`config.mk`:
```
export PLATFORM = asap7
export DESIGN_NAME = bus_xfer_ctrl
export DESIGN_NICKNAME = d
export VERILOG_FILES = /design/src/rtl/bus_xfer_ctrl_pkg.sv /design/src/rtl/bus_xfer_ctrl_onehot_dec.sv /design/src/rtl/bus_xfer_ctrl.sv
export SDC_FILE = /design/constraint.sdc
export NUM_CORES = 1
export LEC_CHECK = 0
export BUFFER_PORTS_ARGS = -buffer_cell BUFx3_ASAP7_75t_R
export CAP_MARGIN = 20
export CORE_ASPECT_RATIO = 0.5
export CORE_UTILIZATION = 57
export CORNER = WC
export DETAILED_ROUTE_END_ITERATION = 10
export GPL_ROUTABILITY_DRIVEN = 0
export PLACE_DENSITY = 0.85
export SETUP_SLACK_MARGIN = 30.0
export SLEW_MARGIN = 20
export SYNTH_ARGS = -nofsm -noshare
export SYNTH_HDL_FRONTEND = slang
export SYNTH_HIERARCHICAL = 1
export SYNTH_MINIMUM_KEEP_SIZE = 0
export SYNTH_SLANG_ARGS = --single-unit
```
`constraint.sdc`:
```
# times in ps, capacitances in fF
create_clock -name clk -period 540 [get_ports clk]
set_input_delay 54 -clock clk [delete_from_list [all_inputs] [get_ports clk]]
set_output_delay 54 -clock clk [all_outputs]
set_load 1 [all_outputs]
```
`src/rtl/bus_xfer_ctrl_pkg.sv`:
```
// Shared types and default sizes for the register-bus transfer sequencer.
package bus_xfer_ctrl_pkg;
  typedef enum logic [1:0] {
    IDLE  = 2'd0,
    DRIVE = 2'd1,
    LATCH = 2'd2,
    DONE  = 2'd3
  } xfer_state_e;

  localparam int DEF_DW   = 8;
  localparam int DEF_NREG = 8;
endpackage

```
`src/rtl/bus_xfer_ctrl_onehot_dec.sv`:
```
// Index to one-hot decoder with enable; all-zero output when disabled.
module onehot_dec #(
  parameter  int N  = 8,
  localparam int IW = (N > 1) ? $clog2(N) : 1
) (
  input  logic [IW-1:0] idx,
  input  logic          en,
  output logic [N-1:0]  out
);
  always_comb begin
    out = '0;
    for (int i = 0; i < N; i++) out[i] = en && (idx == IW'(i));
  end
endmodule

```
`src/rtl/bus_xfer_ctrl.sv`:
```
// Sequencer for the shared tri-state register bus: drive, settle, load, complete.
// Optional macro XFER_SETTLE_EN stretches DRIVE to SETTLE cycles.
module bus_xfer_ctrl
  import bus_xfer_ctrl_pkg::*;
#(
  parameter  int NREG   = DEF_NREG,
  parameter  int DW     = DEF_DW,
  parameter  int SETTLE = 2,
  localparam int IW     = (NREG > 1) ? $clog2(NREG) : 1
) (
  input  logic            clk,
  input  logic            reset,
  input  logic            req_valid,
  output logic            req_ready,
  input  logic [IW-1:0]   req_src,
  input  logic [IW-1:0]   req_dst,
  output logic [NREG-1:0] oe,
  output logic [NREG-1:0] ld,
  input  logic [DW-1:0]   bus_in,
  output logic [DW-1:0]   rd_data,
  output logic            done,
  output logic            err
);
  if (SETTLE < 1) begin : g_bad_settle
    $error("bus_xfer_ctrl: SETTLE must be at least 1");
  end

  xfer_state_e     state_q, state_d;
  logic [IW-1:0]   src_q, src_d, dst_q, dst_d;
  logic [DW-1:0]   rd_q, rd_d;
  logic [NREG-1:0] oe_q, oe_d, ld_q, ld_d;
  logic            ready_q, ready_d, done_q, done_d, err_q, err_d;

`ifdef XFER_SETTLE_EN
  localparam int CW = (SETTLE > 1) ? $clog2(SETTLE) : 1;
  logic [CW-1:0] cnt_q, cnt_d;
`endif

  always_comb begin
    state_d = state_q;
    src_d   = src_q;
    dst_d   = dst_q;
    rd_d    = rd_q;
    err_d   = 1'b0;
`ifdef XFER_SETTLE_EN
    cnt_d   = cnt_q;
`endif
    unique case (state_q)
      IDLE: if (req_valid && ready_q) begin
        src_d = req_src;
        dst_d = req_dst;
`ifdef XFER_SETTLE_EN
        cnt_d = CW'(SETTLE - 1);
`endif
        // Self-transfer is meaningless on a single bus; reject without driving.
        if (req_src == req_dst) begin
          state_d = DONE;
          err_d   = 1'b1;
        end else begin
          state_d = DRIVE;
        end
      end
      DRIVE: begin
`ifdef XFER_SETTLE_EN
        if (cnt_q == '0) state_d = LATCH;
        else             cnt_d   = cnt_q - 1'b1;
`else
        state_d = LATCH;
`endif
      end
      LATCH: begin
        rd_d    = bus_in;
        state_d = DONE;
      end
      DONE:    state_d = IDLE;
      default: state_d = IDLE;
    endcase
    ready_d = (state_d == IDLE);
    done_d  = (state_d == DONE);
  end

  // Strobes are decoded from the next state and registered, so they are glitch-free
  // and oe/ld change on the same edge as the state.
  onehot_dec #(.N(NREG)) u_oe_dec (
    .idx (src_d),
    .en  ((state_d == DRIVE) || (state_d == LATCH)),
    .out (oe_d)
  );

  onehot_dec #(.N(NREG)) u_ld_dec (
    .idx (dst_d),
    .en  (state_d == LATCH),
    .out (ld_d)
  );

  always_ff @(posedge clk or posedge reset) begin
    if (reset) begin
      state_q <= IDLE;
      src_q   <= '0;
      dst_q   <= '0;
      rd_q    <= '0;
      oe_q    <= '0;
      ld_q    <= '0;
      ready_q <= 1'b1;
      done_q  <= 1'b0;
      err_q   <= 1'b0;
`ifdef XFER_SETTLE_EN
      cnt_q   <= '0;
`endif
    end else begin
      state_q <= state_d;
      src_q   <= src_d;
      dst_q   <= dst_d;
      rd_q    <= rd_d;
      oe_q    <= oe_d;
      ld_q    <= ld_d;
      ready_q <= ready_d;
      done_q  <= done_d;
      err_q   <= err_d;
`ifdef XFER_SETTLE_EN
      cnt_q   <= cnt_d;
`endif
    end
  end

  assign req_ready = ready_q;
  assign oe        = oe_q;
  assign ld        = ld_q;
  assign rd_data   = rd_q;
  assign done      = done_q;
  assign err       = err_q;
endmodule

```
---- Word level (Yosys, flattened, before mapping) ----
Cells that the tools add are included.
storage, ports and cells
  register bits after elaboration ......... 35
  bits in latches ......................... 0
  bits in writable memories ............... 0
  ROM bits ................................ 0
  input port bits ......................... 17
  output and inout port bits .............. 27
  word-level logic and storage cells ...... 62
  memories ................................ 0
operators by class
  add/sub/neg operators ................... 0
  multipliers ............................. 0
  div/mod/pow operators ................... 0
  order comparisons ....................... 0
  eq/ne operators ......................... 21
  shifts and indexed selects .............. 0
  mux-type cells .......................... 10
  bitwise gates (word level) .............. 0
  reduce and logical (&&, ||, !) cells .... 22
operators by type and width
  kind                number
  $eq 3x3->1 const B  8
  $logic_and 1x1->1   17
  $eq 3x2->1 const B  4
  $mux 3              4
  $eq 2x2->1 const B  4
  $pmux 2 s4          1
  $eq 3x1->1 const B  2
  $logic_not 3->1     2
  $eq 2x1->1 const B  2
  $logic_not 2->1     2
  $mux 2              2
  $eq 3x3->1          1
  $mux 1              3
  $logic_or 1x1->1    1

---- Depth between registers and ports, before layout ----
Gate-level depths: netlist of the first run.
  depth after elaboration ................. 7
  gate-level depth with buffers ........... 6
  gate-level depth less buffers ........... 5

---- Modules after synthesis ----
The synthesis of the first run kept the hierarchy.
modules (own cells, without submodules)
  module         instances  cells an instance  area an instance (µm²)  sequential area each (µm²)
  bus_xfer_ctrl  1          120                20.033                  13.268
  onehot_dec     2          12                 1.181                   0.000

---- Least setup slack after synthesis of the first run ----
No wires, ideal clock.
  path type ............................... register to register
  from .................................... register state_q[0]
  to ...................................... register oe_q[1], in the netlist oe[1]
  setup time .............................. 36.2 ps
  arrival time ............................ 345.8 ps
  required time ........................... 503.8 ps
  path slack .............................. 157.9 ps
  stages on the path, launching flop included .. 7
  path buffers ............................ 1
  period minus slack after synthesis ...... 382.1 ps
  path through ............................ DFFASRHQNx1 -> BUFx12f -> INVx8 -> OR4x2 -> AO21x2 -> INVx3 -> AND4x2
on the way
  elaborated cells on any way between the ends .. 12
  those cells by class .................... eq/ne (6); mux (3); reduce/logical (3)
RTL lines
  item                    RTL line                        text
  start, declared         bus_xfer_ctrl.sv:28             xfer_state_e state_q, state_d;
  start signal, assigned  bus_xfer_ctrl.sv:111            state_q <= state_d;
  $logic_not 2->1         bus_xfer_ctrl.sv:48             unique case (state_q)
  $mux 3                  bus_xfer_ctrl.sv:48
  via src_d[2]            bus_xfer_ctrl.sv:29             logic [IW-1:0] src_q, src_d, dst_q, dst_d;
  $eq 3x1->1              bus_xfer_ctrl_onehot_dec.sv:12  for (int i = 0; i < N; i++) out[i] = en && (idx == IW'(i));
  $logic_and 1x1->1       bus_xfer_ctrl_onehot_dec.sv:12
  via oe_d[1]             bus_xfer_ctrl.sv:31             logic [NREG-1:0] oe_q, oe_d, ld_q, ld_d;
  end signal, assigned    bus_xfer_ctrl.sv:102            oe_q <= '0;
  end signal, assigned    bus_xfer_ctrl.sv:115            oe_q <= oe_d;
  end, declared           bus_xfer_ctrl.sv:31
The timed path passes the listed nets, and every way through them passes these cells.
A chain may end at the register's enable or synchronous reset.

---- Final worst setup path of the first run ----
  from .................................... register state_q[0]
  to ...................................... register ld_q[3], in the netlist ld[3]
on the way
  word-level cells in the longest chain between the ends .. 4
  elaborated cells on any way between the ends .. 10
  those cells by class .................... eq/ne (5); mux (3); reduce/logical (2)
ends and longest elaborated chain
  item                  RTL line                        text
  $logic_not 2->1       bus_xfer_ctrl.sv:48
  $mux 3                bus_xfer_ctrl.sv:48
  via dst_d[2]          bus_xfer_ctrl.sv:29
  $eq 3x2->1            bus_xfer_ctrl_onehot_dec.sv:12
  $logic_and 1x1->1     bus_xfer_ctrl_onehot_dec.sv:12
  via ld_d[3]           bus_xfer_ctrl.sv:31
  end signal, assigned  bus_xfer_ctrl.sv:116            ld_q <= ld_d;
  end, declared         bus_xfer_ctrl.sv:31
The timed path passes the listed nets, and every way through them passes these cells.

==> results of run 1 <==
==> final timing paths <==
kind                       startpoint         end  slack [ps]  cells past startpoint
setup / recovery           state_q[0]       ld[3]          92                      5
hold / removal                  reset  rd_data[3]          25                      4
setup reg to reg           state_q[0]       ld[3]          92                      5
hold reg to reg            rd_data[4]  rd_data[4]         105                      2
max in group asynchronous       reset   req_ready         386                      6
min in group clk            bus_in[4]  rd_data[4]          37                      3
==> final cells by class <==
type	count	area share, %
Sequential cell	35	44.98
Inverter	44	7.365
Tap cell	32	3.164
Multi-Input combinational cell	61	22.00
Timing Repair Buffer	48	14.88
Clock buffer	8	2.422
Tie cell	35	5.190
==> metrics by stage <==
step | utilization [%] | hold slack (ps) | total power, mW
global route | 77.57 | 18.75 | 0.2437
global placement | 74.23 | 105.6 | 0.1978
detailed placement | 74.23 | 105.9 | 0.2006
finish | 77.57 | 25.17 | 0.2343
CTS | 76.11 | 23.84 | 0.2338
floorplan | - | 100.1 | 0.1753
==> power groups by stage <==
stage / Clock, mW / Sequential, mW / Combinational [mW]
floorplan: 0 / 0.0854 / 0.0899
global placement: 0 / 0.0903 / 0.108
detailed placement: 0 / 0.0908 / 0.110
CTS: 0.0347 / 0.0891 / 0.110
global route: 0.0368 / 0.0904 / 0.117
finish: 0.0342 / 0.0892 / 0.111
==> registers in the layout, summed over array words and instances (netlist names) <==
register and cells:
ld 8, oe 8, rd_data 8, dst_q 3, src_q 3, state_q 2
done 1, err 1, req_ready 1
==> cells in the mapped netlist <==
cell / n / share of area [%]
INVx1_ASAP7_75t_R: 36 / 7.0
DFFASRHQNx1_ASAP7_75t_R: 35 / 59
AND4x2_ASAP7_75t_R: 12 / 6.3
OA21x2_ASAP7_75t_R: 8 / 3.6
OR3x1_ASAP7_75t_R: 8 / 3.1
AND5x1_ASAP7_75t_R: 6 / 3.1
AO21x2_ASAP7_75t_R: 6 / 2.7
INVx2_ASAP7_75t_R: 5 / 1.3
AND3x2_ASAP7_75t_R: 4 / 1.8
NOR2x1_ASAP7_75t_R: 3 / 1.2
XNOR2x2_ASAP7_75t_R: 3 / 2.1
AND2x2_ASAP7_75t_R: 2 / 0.78
AO21x1_ASAP7_75t_R: 2 / 0.78
BUFx3_ASAP7_75t_R: 2 / 0.78
INVx3_ASAP7_75t_R: 2 / 0.65
AND3x1_ASAP7_75t_R: 1 / 0.39
AND4x1_ASAP7_75t_R: 1 / 0.46
BUFx12f_ASAP7_75t_R: 1 / 1.2
INVx8_ASAP7_75t_R: 1 / 0.65
NAND2x1_ASAP7_75t_R: 1 / 0.39
OAI21x1_ASAP7_75t_R: 1 / 0.52
OR2x2_ASAP7_75t_R: 1 / 0.39
OR4x2_ASAP7_75t_R: 1 / 0.52
TIEHIx1_ASAP7_75t_R: 1 / 0.20
XOR2x2_ASAP7_75t_R: 1 / 0.72
==> kinds of logic after synthesis <==
logic type      share of synthesized area (%)
compound gates                          7.682
xor+xnor                                2.865
buf+inv                                 11.59
flops                                   59.24
other cells                            0.1953
simple gates                            18.42
==> what timing repair did <==
item | in CTS | in global routing
hold endpoints to repair | 0 | 2
endpoints found under the setup margin | 0 | 0
hold buffers | 0 | 2
==> tightest hold or removal path, delay by kind of cell <==
kind | cells | cell delay [ps]
buffers and inverters | 4 | 91
==> routing by layer <==
layer	routed length, um	global-route usage [%]
M3	179	13.51
M7	0	0
M4	35	2.594
M2	127	14.60
M5	30	4.602
M6	0	0
==> results.toml, run 1 <==
[outcome]
result_of_the_run = "finished clean"

[worst_setup_path]
ordered_list_of_cells_on_the_worst_path = "INVx8 -> OR4x2 -> AO21x2 -> INVx3 -> AND4x2"
critical_path.slowest_cell = "DFFASRHQNx1_ASAP7_75t_R"
cp.arrival_ps = 495
critical_setup_path_class = "reg2reg"
setup.worst_path.end_class = "flip-flop"
worstPathRequired_ps = 587
worst-path-buf-inv = 2
crit_path_max_incr_delay_ps = 161
worst_setup_path_start_kind = "flip-flop"
worst_path_dominant_cell_family = "flip-flops"
crit_path_max_fanout = 10

[floorplanning]
die-width_um = 10.86
fp.dieArea_sq_um = 69.88
placeableCoreArea_sq_um = 38.02
fp.dieH_um = 6.432
initial_core_util_pct = 58.90
placement_rows = 16
boundaryPins = 44

[clocking]
clk_transition_reported_paths_ps = 46
h-tree-depth = 2
clock_path_buffers = 2
cts_tree = "done"
cts_repair_resize_count = 0
cts_buffers = 5
clock_sink_count = 35
clk_root_buffer_cell = "BUFx2_ASAP7_75t_R"
clkLatencyLatePin_ps = 75
post-cts-setup-buffer-count = 0

[sta]
final.period_utilization_pct = 82.98
slew_viol_final = 0
clock.fmax_ghz = 2.232
hold_viol = 0
final-setup-viol-count = 0
period_minus_slack_ps = 448.1
worst_clock_skew_on_the_final_layout_ps = 7.159
worst-slew-pin-transition_ps = 164.1
setup_total_negative_slack_ps = 0
slew_headroom_pct = 48.72
rsz_0062_raised_after_global_routing = "false"
timing.final.ws_setup_ps = 91.90

[global_routing]
first_global_vias = 1428
grt_overflow_total = 0
grt_start_max_net_pins = 36
groute.usage.overall_pct = 7.090
global_route_wire_length_before_repair_um = 629

[route]
firstDrtPassIters = 4
drt_first_iter_violations = 18
avgViaCountPerCell = 5.795
final_antenna_net_count = 0
residual_drc = 0
post_drt_wl_per_cell_um = 1.414
route.vias.total = 1524
totalWireLength_um = 372

[hold_path]
timing.hold.worst.class = "in2async"

[job]
cap_viol_max_count = 0

[synth]
yosysWarningCount = 34
synthesized_area_sq_um = 22.40
synth_cell_type_count = 25
avgSynthCellArea_sq_um = 0.1555
synth_seq_cells = 35
yosysSeqAreaShare_pct = 59.24
instance_count_of_the_mapped_netlist = 144

[placed_design]
hpwlAfterDp_um = 284.8
detailedPlace.worstSlack_ps = 100.7
postPlaceCellArea_sq_um = 28.23
place.port_buffers = 43
dpl.cell_count = 251

[power]
switching_share_pct = 36.51
pwr-share-comb_pct = 47.3
vdd_ir_drop_max_mv = 2.368
clkPwrFrac_pct = 14.6
seq_power_share_pct = 38.1
switchingPower_mw = 0.08553
internal-power_mw = 0.1484
power-per-cell-area_nw_per_um2 = 7943
static-leakage-power_nw = 307.7

[layout]
nets = 247
fill_cells = 188
area.sequential_sq_um = 13.27
instances_no_fill = 263
final_common_cell = "BUFx3_ASAP7_75t_R"
drive_gt1_share_pct = 44.59
insertedDiodeCount = 0
final_cell_mix = "43 x BUFx3_ASAP7_75t_R, 35 x INVx1_ASAP7_75t_R, 35 x DFFASRHQNx1_ASAP7_75t_R, 35 x TIEHIx1_ASAP7_75t_R, 12 x AND4x2_ASAP7_75t_R"
final_design_area_no_fill_sq_um = 29.50
area_growth_pct = 31.70
multi_input_area_sq_um = 6.488
(Power assumes the default switching activity.)
==> run 2, diff against run 1 <==
- CORE_UTILIZATION: 57 -> 53
- PLACE_DENSITY: 0.85 -> 0.8
- clock period: 540 -> 468 ps (I/O delays scaled with it)
==> run 2 against run 1 <==
  * Total power rose by 17%
  * Non-clock buffer count fell by 1
  * Critical path depth is the same
  * Largest cell class unchanged
  * Sequential power up 11%
  * Via count shrank 0.33%
  * Largest power group unchanged
  * Register-to-register slack worse by 32 ps
==> results.toml, run 2 (synthesized netlist as in run 1, its figures left out) <==
[outcome]
result_of_the_run = "finished clean"

[global_routing]
gr-max-usage-layer = "M2"
first_global_vias = 1446
groute.usage.overall_pct = 7.281
grt_overflow_total = 0
global_route_wire_length_before_repair_um = 659
use_m3_pct = 12.87
grt_start_max_net_pins = 22
grt.m4_usage_pct = 3.261
globalRoutem2Util_pct = 15.91

[route]
residual_drc = 0
avgViaCountPerCell = 5.798
totalWireLength_um = 403
post_drt_wl_per_cell_um = 1.538
firstDrtPassIters = 3
drt_first_iter_violations = 62
final_antenna_net_count = 0
route.vias.total = 1519

[hold_path]
timing.hold.worst.class = "in2async"

[worst_setup_path]
worstPathRequired_ps = 515
crit_path_max_incr_delay_ps = 128
worst_setup_path_start_kind = "flip-flop"
crit_path_max_fanout = 10
critical_path.slowest_cell = "DFFASRHQNx1_ASAP7_75t_R"
worst-path-buf-inv = 2
setup.worst_path.end_class = "flip-flop"
worst_path_dominant_cell_family = "simple AND/OR/NAND/NOR gates"
cp.arrival_ps = 455
critical_setup_path_class = "reg2reg"
ordered_list_of_cells_on_the_worst_path = "INVx8 -> OR4x2 -> AO21x2 -> INVx3 -> AND4x2"

[clocking]
clock_path_buffers = 2
clk_transition_reported_paths_ps = 52
cts_buffers = 5
clock_sink_count = 35
post-cts-setup-buffer-count = 0
clkLatencyLatePin_ps = 78
cts_tree = "done"
h-tree-depth = 2
cts_repair_resize_count = 0
clk_root_buffer_cell = "BUFx2_ASAP7_75t_R"
cts_hold_buf = 1

[job]
cap_viol_max_count = 0

[placed_design]
postPlaceCellArea_sq_um = 28.37
hpwlAfterDp_um = 307.3
place.port_buffers = 43
dpl.cell_count = 253

[floorplanning]
placement_rows = 16
fp.dieH_um = 6.596
placeableCoreArea_sq_um = 39.42
boundaryPins = 44
initial_core_util_pct = 56.81
fp.dieArea_sq_um = 73.82
die-width_um = 11.19

[layout]
final_cell_mix = "43 x BUFx3_ASAP7_75t_R, 35 x INVx1_ASAP7_75t_R, 35 x DFFASRHQNx1_ASAP7_75t_R, 35 x TIEHIx1_ASAP7_75t_R, 12 x AND4x2_ASAP7_75t_R"
instances_no_fill = 262
final_util_pct = 74.15
final_design_area_no_fill_sq_um = 29.23
insertedDiodeCount = 0
area_growth_pct = 30.53
drive_gt1_share_pct = 44.35
nets = 246
final_common_cell = "BUFx3_ASAP7_75t_R"
fill_cells = 211

[power]
vdd_ir_drop_max_mv = 2.776
power-per-cell-area_nw_per_um2 = 9386
static-leakage-power_nw = 301.5

[sta]
hold_viol = 0
worst_clock_skew_on_the_final_layout_ps = 9.350
clock.fmax_ghz = 2.451
final.period_utilization_pct = 87.19
rsz_0062_raised_after_global_routing = "false"
worst-slew-pin-transition_ps = 143.5
slew_headroom_pct = 55.17
slew_viol_final = 0
setup_total_negative_slack_ps = 0
final-setup-viol-count = 0
period_minus_slack_ps = 408.0
run 2: cell count changes in the layout (fill, tap and decap cells not counted):
cell / delta
BUFx10_ASAP7_75t_R: -3
BUFx8_ASAP7_75t_R: +2
run 2: through the flow:
stage	setup WS (ps)	hold WS [ps]	power, mW
detailed placement	73.64	87.70	0.2324
floorplan	85.95	92.85	0.2022
finish	59.97	18.65	0.2744
global route	55.06	18.00	0.2840
CTS	65.12	19.68	0.2742
global placement	77.05	85.68	0.2300
run 2: metal layers:
metal | vias to the layer above | routed length (um)
M1 | 594 | -
M2 | 778 | 142
M3 | 113 | 186
M4 | 34 | 47
M5 | 0 | 27
M6 | 0 | 0
M7 | - | 0
run 2: final timing paths:
| path | from | endpoint | slack, ps | depth (start not counted) |
|---|---|---|---|---|
| worst max-delay path | state_q[0] | ld[2] | 60 | 5 |
| worst min-delay path | reset | rd_data[3] | 19 | 3 |
| worst max register to register | state_q[0] | ld[2] | 60 | 5 |
| worst min register to register | rd_data[5] | rd_data[5] | 104 | 2 |
| max in group asynchronous | reset | src_q[2] | 311 | 4 |
| min in group clk | bus_in[0] | rd_data[0] | 27 | 3 |
run 2: worst min-delay path, stage by stage:
cell and delay [ps]:
BUFx2_ASAP7_75t_R 23, BUFx3_ASAP7_75t_R 25, INVx2_ASAP7_75t_R 56
run 2: power by group:
part	internal [mW]	switching [mW]	leakage [nW]	total, mW
Sequential	0.0901	0.00891	75.3	0.0991
Combinational	0.0620	0.0700	214	0.132
Clock	0.0213	0.0217	12.3	0.0431
run 2: area by class of cell:
| type | instances | area (sq um) | share of cell area (%) |
|---|---|---|---|
| Clock buffer | 8 | 0.7873 | 2.693 |
| Inverter | 44 | 2.172 | 7.431 |
| Multi-Input combinational cell | 61 | 6.488 | 22.19 |
| Sequential cell | 35 | 13.27 | 45.39 |
| Tap cell | 32 | 0.9331 | 3.192 |
| Tie cell | 35 | 1.531 | 5.237 |
| Timing Repair Buffer | 47 | 4.053 | 13.87 |
==> run 3, diff against run 2 <==
- ABC_AREA: unset -> 1
- CORE_UTILIZATION: 53 -> 54
- PLACE_DENSITY: 0.8 -> 0.81
==> run 3 against run 2 <==
  * Critical endpoint unchanged
  * Global-route usage decreased by 0.78 points
  * Highest routed layer unchanged
  * Via count decreased by 4.6%
  * Routed wire length decreased by 8.9%
  * Combinational power increased by 14%
==> results.toml, run 3 <==
[power]
power-per-cell-area_nw_per_um2 = 9604
vdd_ir_drop_max_mv = 3.597
fin_total_pwr_mw = 0.2957
static-leakage-power_nw = 301.6

[layout]
final_cell_mix = "43 x BUFx3_ASAP7_75t_R, 35 x DFFASRHQNx1_ASAP7_75t_R, 35 x TIEHIx1_ASAP7_75t_R"
final_common_cell = "BUFx3_ASAP7_75t_R"
nets = 265
insertedDiodeCount = 0
drive_gt1_share_pct = 36.95
area_growth_pct = 31.10
instances_no_fill = 281
final_util_pct = 76.74

[sta]
final.period_utilization_pct = 84.10
worst_clock_skew_on_the_final_layout_ps = 7.701
hold_viol = 0
rsz_0062_raised_after_global_routing = "false"
period_minus_slack_ps = 393.6
fin_hold_ws_ps = 12.57
final-setup-viol-count = 0
worst-slew-pin-transition_ps = 131.0
clock.fmax_ghz = 2.541
setup_total_negative_slack_ps = 0
slew_viol_final = 0
slew_headroom_pct = 59.06

[route]
final_antenna_net_count = 0
post_drt_wl_per_cell_um = 1.306
totalWireLength_um = 367
routedLengthm2_um = 121
avgViaCountPerCell = 5.157
drt_first_iter_violations = 23
firstDrtPassIters = 4
m3_wirelength_um = 175
residual_drc = 0
m4WireLength_um = 38
route.vias.total = 1449

[synth]
yosysWarningCount = 34
synth_cell_type_count = 19
yosysMostFrequentCell = "DFFASRHQNx1_ASAP7_75t_R"
synthesized_area_sq_um = 23.49
ys_dominant_reg_cell = "DFFASRHQNx1_ASAP7_75t_R"
ys_async_sr_fraction_pct = 100.0
yosysSeqAreaShare_pct = 56.49
netlist.area_leader.share_pct = 56.49
ys_top_cells_by_count = "35 x DFFASRHQNx1_ASAP7_75t_R, 34 x INVx1_ASAP7_75t_R, 31 x NOR2x1_ASAP7_75t_R, 11 x AO21x1_ASAP7_75t_R, 9 x NAND2x1_ASAP7_75t_R"
synth_top_cells_by_area = "DFFASRHQNx1_ASAP7_75t_R 56%, NOR2x1_ASAP7_75t_R 12%, INVx1_ASAP7_75t_R 6.3%"
synth_seq_cells = 35
avgSynthCellArea_sq_um = 0.1506
instance_count_of_the_mapped_netlist = 156
synth_largest_area_cell = "DFFASRHQNx1_ASAP7_75t_R"

[worst_setup_path]
reg2reg_to = "ld[2]"
critical_path.startpoint = "state_q[1]"
worst-r2r-cell-count = 9
cp-endpoint = "ld[2]"
critical_setup_path_class = "reg2reg"
worstPathRequired_ps = 538
ff2ff_setup_slack_ps = 74
worst_setup_path_start_kind = "flip-flop"
worst_r2r_startpoint = "state_q[1]"
setup.worst_path.end_class = "flip-flop"
crit_path_max_fanout = 13
cp.arrival_ps = 463

[placed_design]
hpwlAfterDp_um = 291.8
dpl.cell_count = 264
place.port_buffers = 43

[clocking]
h-tree-depth = 2
cts_tree = "done"
cts_buffers = 5
clk_transition_reported_paths_ps = 47
post-cts-setup-buffer-count = 0
clk_root_buffer_cell = "BUFx2_ASAP7_75t_R"
cts_repair_resize_count = 0
clkLatencyLatePin_ps = 74
clock_sink_count = 35
cts_hold_buf = 9
clock_path_buffers = 2

[floorplanning]
initial_core_util_pct = 58.54
fp.dieH_um = 6.664
die-width_um = 11.33
fp.dieArea_sq_um = 75.48
placement_rows = 16
placeableCoreArea_sq_um = 40.12
boundaryPins = 44

[global_routing]
grt_start_max_net_pins = 20
grt_overflow_total = 0
first_global_vias = 1474
groute.usage.overall_pct = 6.505
global_route_wire_length_before_repair_um = 613

[outcome]
result_of_the_run = "finished clean"

[job]
cap_viol_max_count = 0

[hold_path]
timing.hold.worst.class = "in2reg"
hold_path_depth = 2
[run 3: changes by cell type after synthesis, moves of 5 or more]
cell | before | now
AND5x1_ASAP7_75t_R | 6 | 0
NOR2x2_ASAP7_75t_R | 0 | 5
NAND2x2_ASAP7_75t_R | 0 | 8
NAND2x1_ASAP7_75t_R | 1 | 9
OR3x1_ASAP7_75t_R | 8 | 0
NOR2x1_ASAP7_75t_R | 3 | 31
AO21x1_ASAP7_75t_R | 2 | 11
OA21x2_ASAP7_75t_R | 8 | 0
AND4x2_ASAP7_75t_R | 12 | 0
[run 3: cell type report]
cell class / count / area (sq um)
clock buffer: 8 / 0.7873
multi-input combinational: 75 / 7.640
inverter: 43 / 2.143
tap: 32 / 0.9331
tie: 35 / 1.531
timing repair buffer: 53 / 4.491
sequential: 35 / 13.27
fill: 215 / 9.331
[run 3: worst min-delay path by stage]
stage	startpoint	end	slack, ps
2_1_floorplan	bus_in[7]	rd_data[7]	57
3_3_place_gp	reset	ld[2]	80
3_5_place_dp	bus_in[5]	rd_data[5]	81
4_1_cts	req_dst[2]	dst_q[2]	12
5_1_grt	req_dst[2]	dst_q[2]	7
6_report	req_dst[2]	dst_q[2]	13
[run 3: cell families (layout without fill, tap and decap cells)]
family / count (synthesis) / count (layout) / share of synthesized area, %
DFF: 35 / 35 / 56.49
buffers and inverters: 45 / 104 / 10.80
AOI/OAI and AO/OA: 16 / 16 / 6.394
xor gates and xnor gates: 3 / 3 / 2.048
other: 1 / 35 / 0.1862
and+or+nand+nor: 56 / 56 / 24.08
[run 3: where the power goes]
part           leakage [nW]  switching [mW]  total [mW]  internal (mW)
Combinational           216          0.0861       0.150         0.0634
Clock                  12.3          0.0209      0.0423         0.0213
Sequential             72.9          0.0135       0.104         0.0902
Total                   302           0.121       0.296          0.175
[run 3: worst max-delay path, stage by stage, from the launching register on]
cell                     delay, ps
DFFASRHQNx1_ASAP7_75t_R        123
INVx3_ASAP7_75t_R               28
NOR2x2_ASAP7_75t_R              21
NAND2x2_ASAP7_75t_R             33
INVx5_ASAP7_75t_R               29
NOR2x1_ASAP7_75t_R              18
AO21x1_ASAP7_75t_R              53
INVx3_ASAP7_75t_R               27
NAND2x1_ASAP7_75t_R             30
NOR2x1_ASAP7_75t_R              24
[run 3: metrics by stage]
step	cell area [sq um]	worst slack, ps
floorplan	24.98	84.86
global placement	29.35	87.14
detailed placement	29.35	79.15
CTS	30.79	72.46
global route	30.79	62.09
finish	30.79	74.39
[run 3: metal layers]
| layer | global-route usage (%) | part of all wire, % |
|---|---|---|
| M6 | 0 | 0 |
| M3 | 13.05 | 48 |
| M5 | 3.397 | 8.4 |
| M2 | 12.88 | 33 |
| M4 | 2.927 | 10 |
| M7 | 0 | 0 |
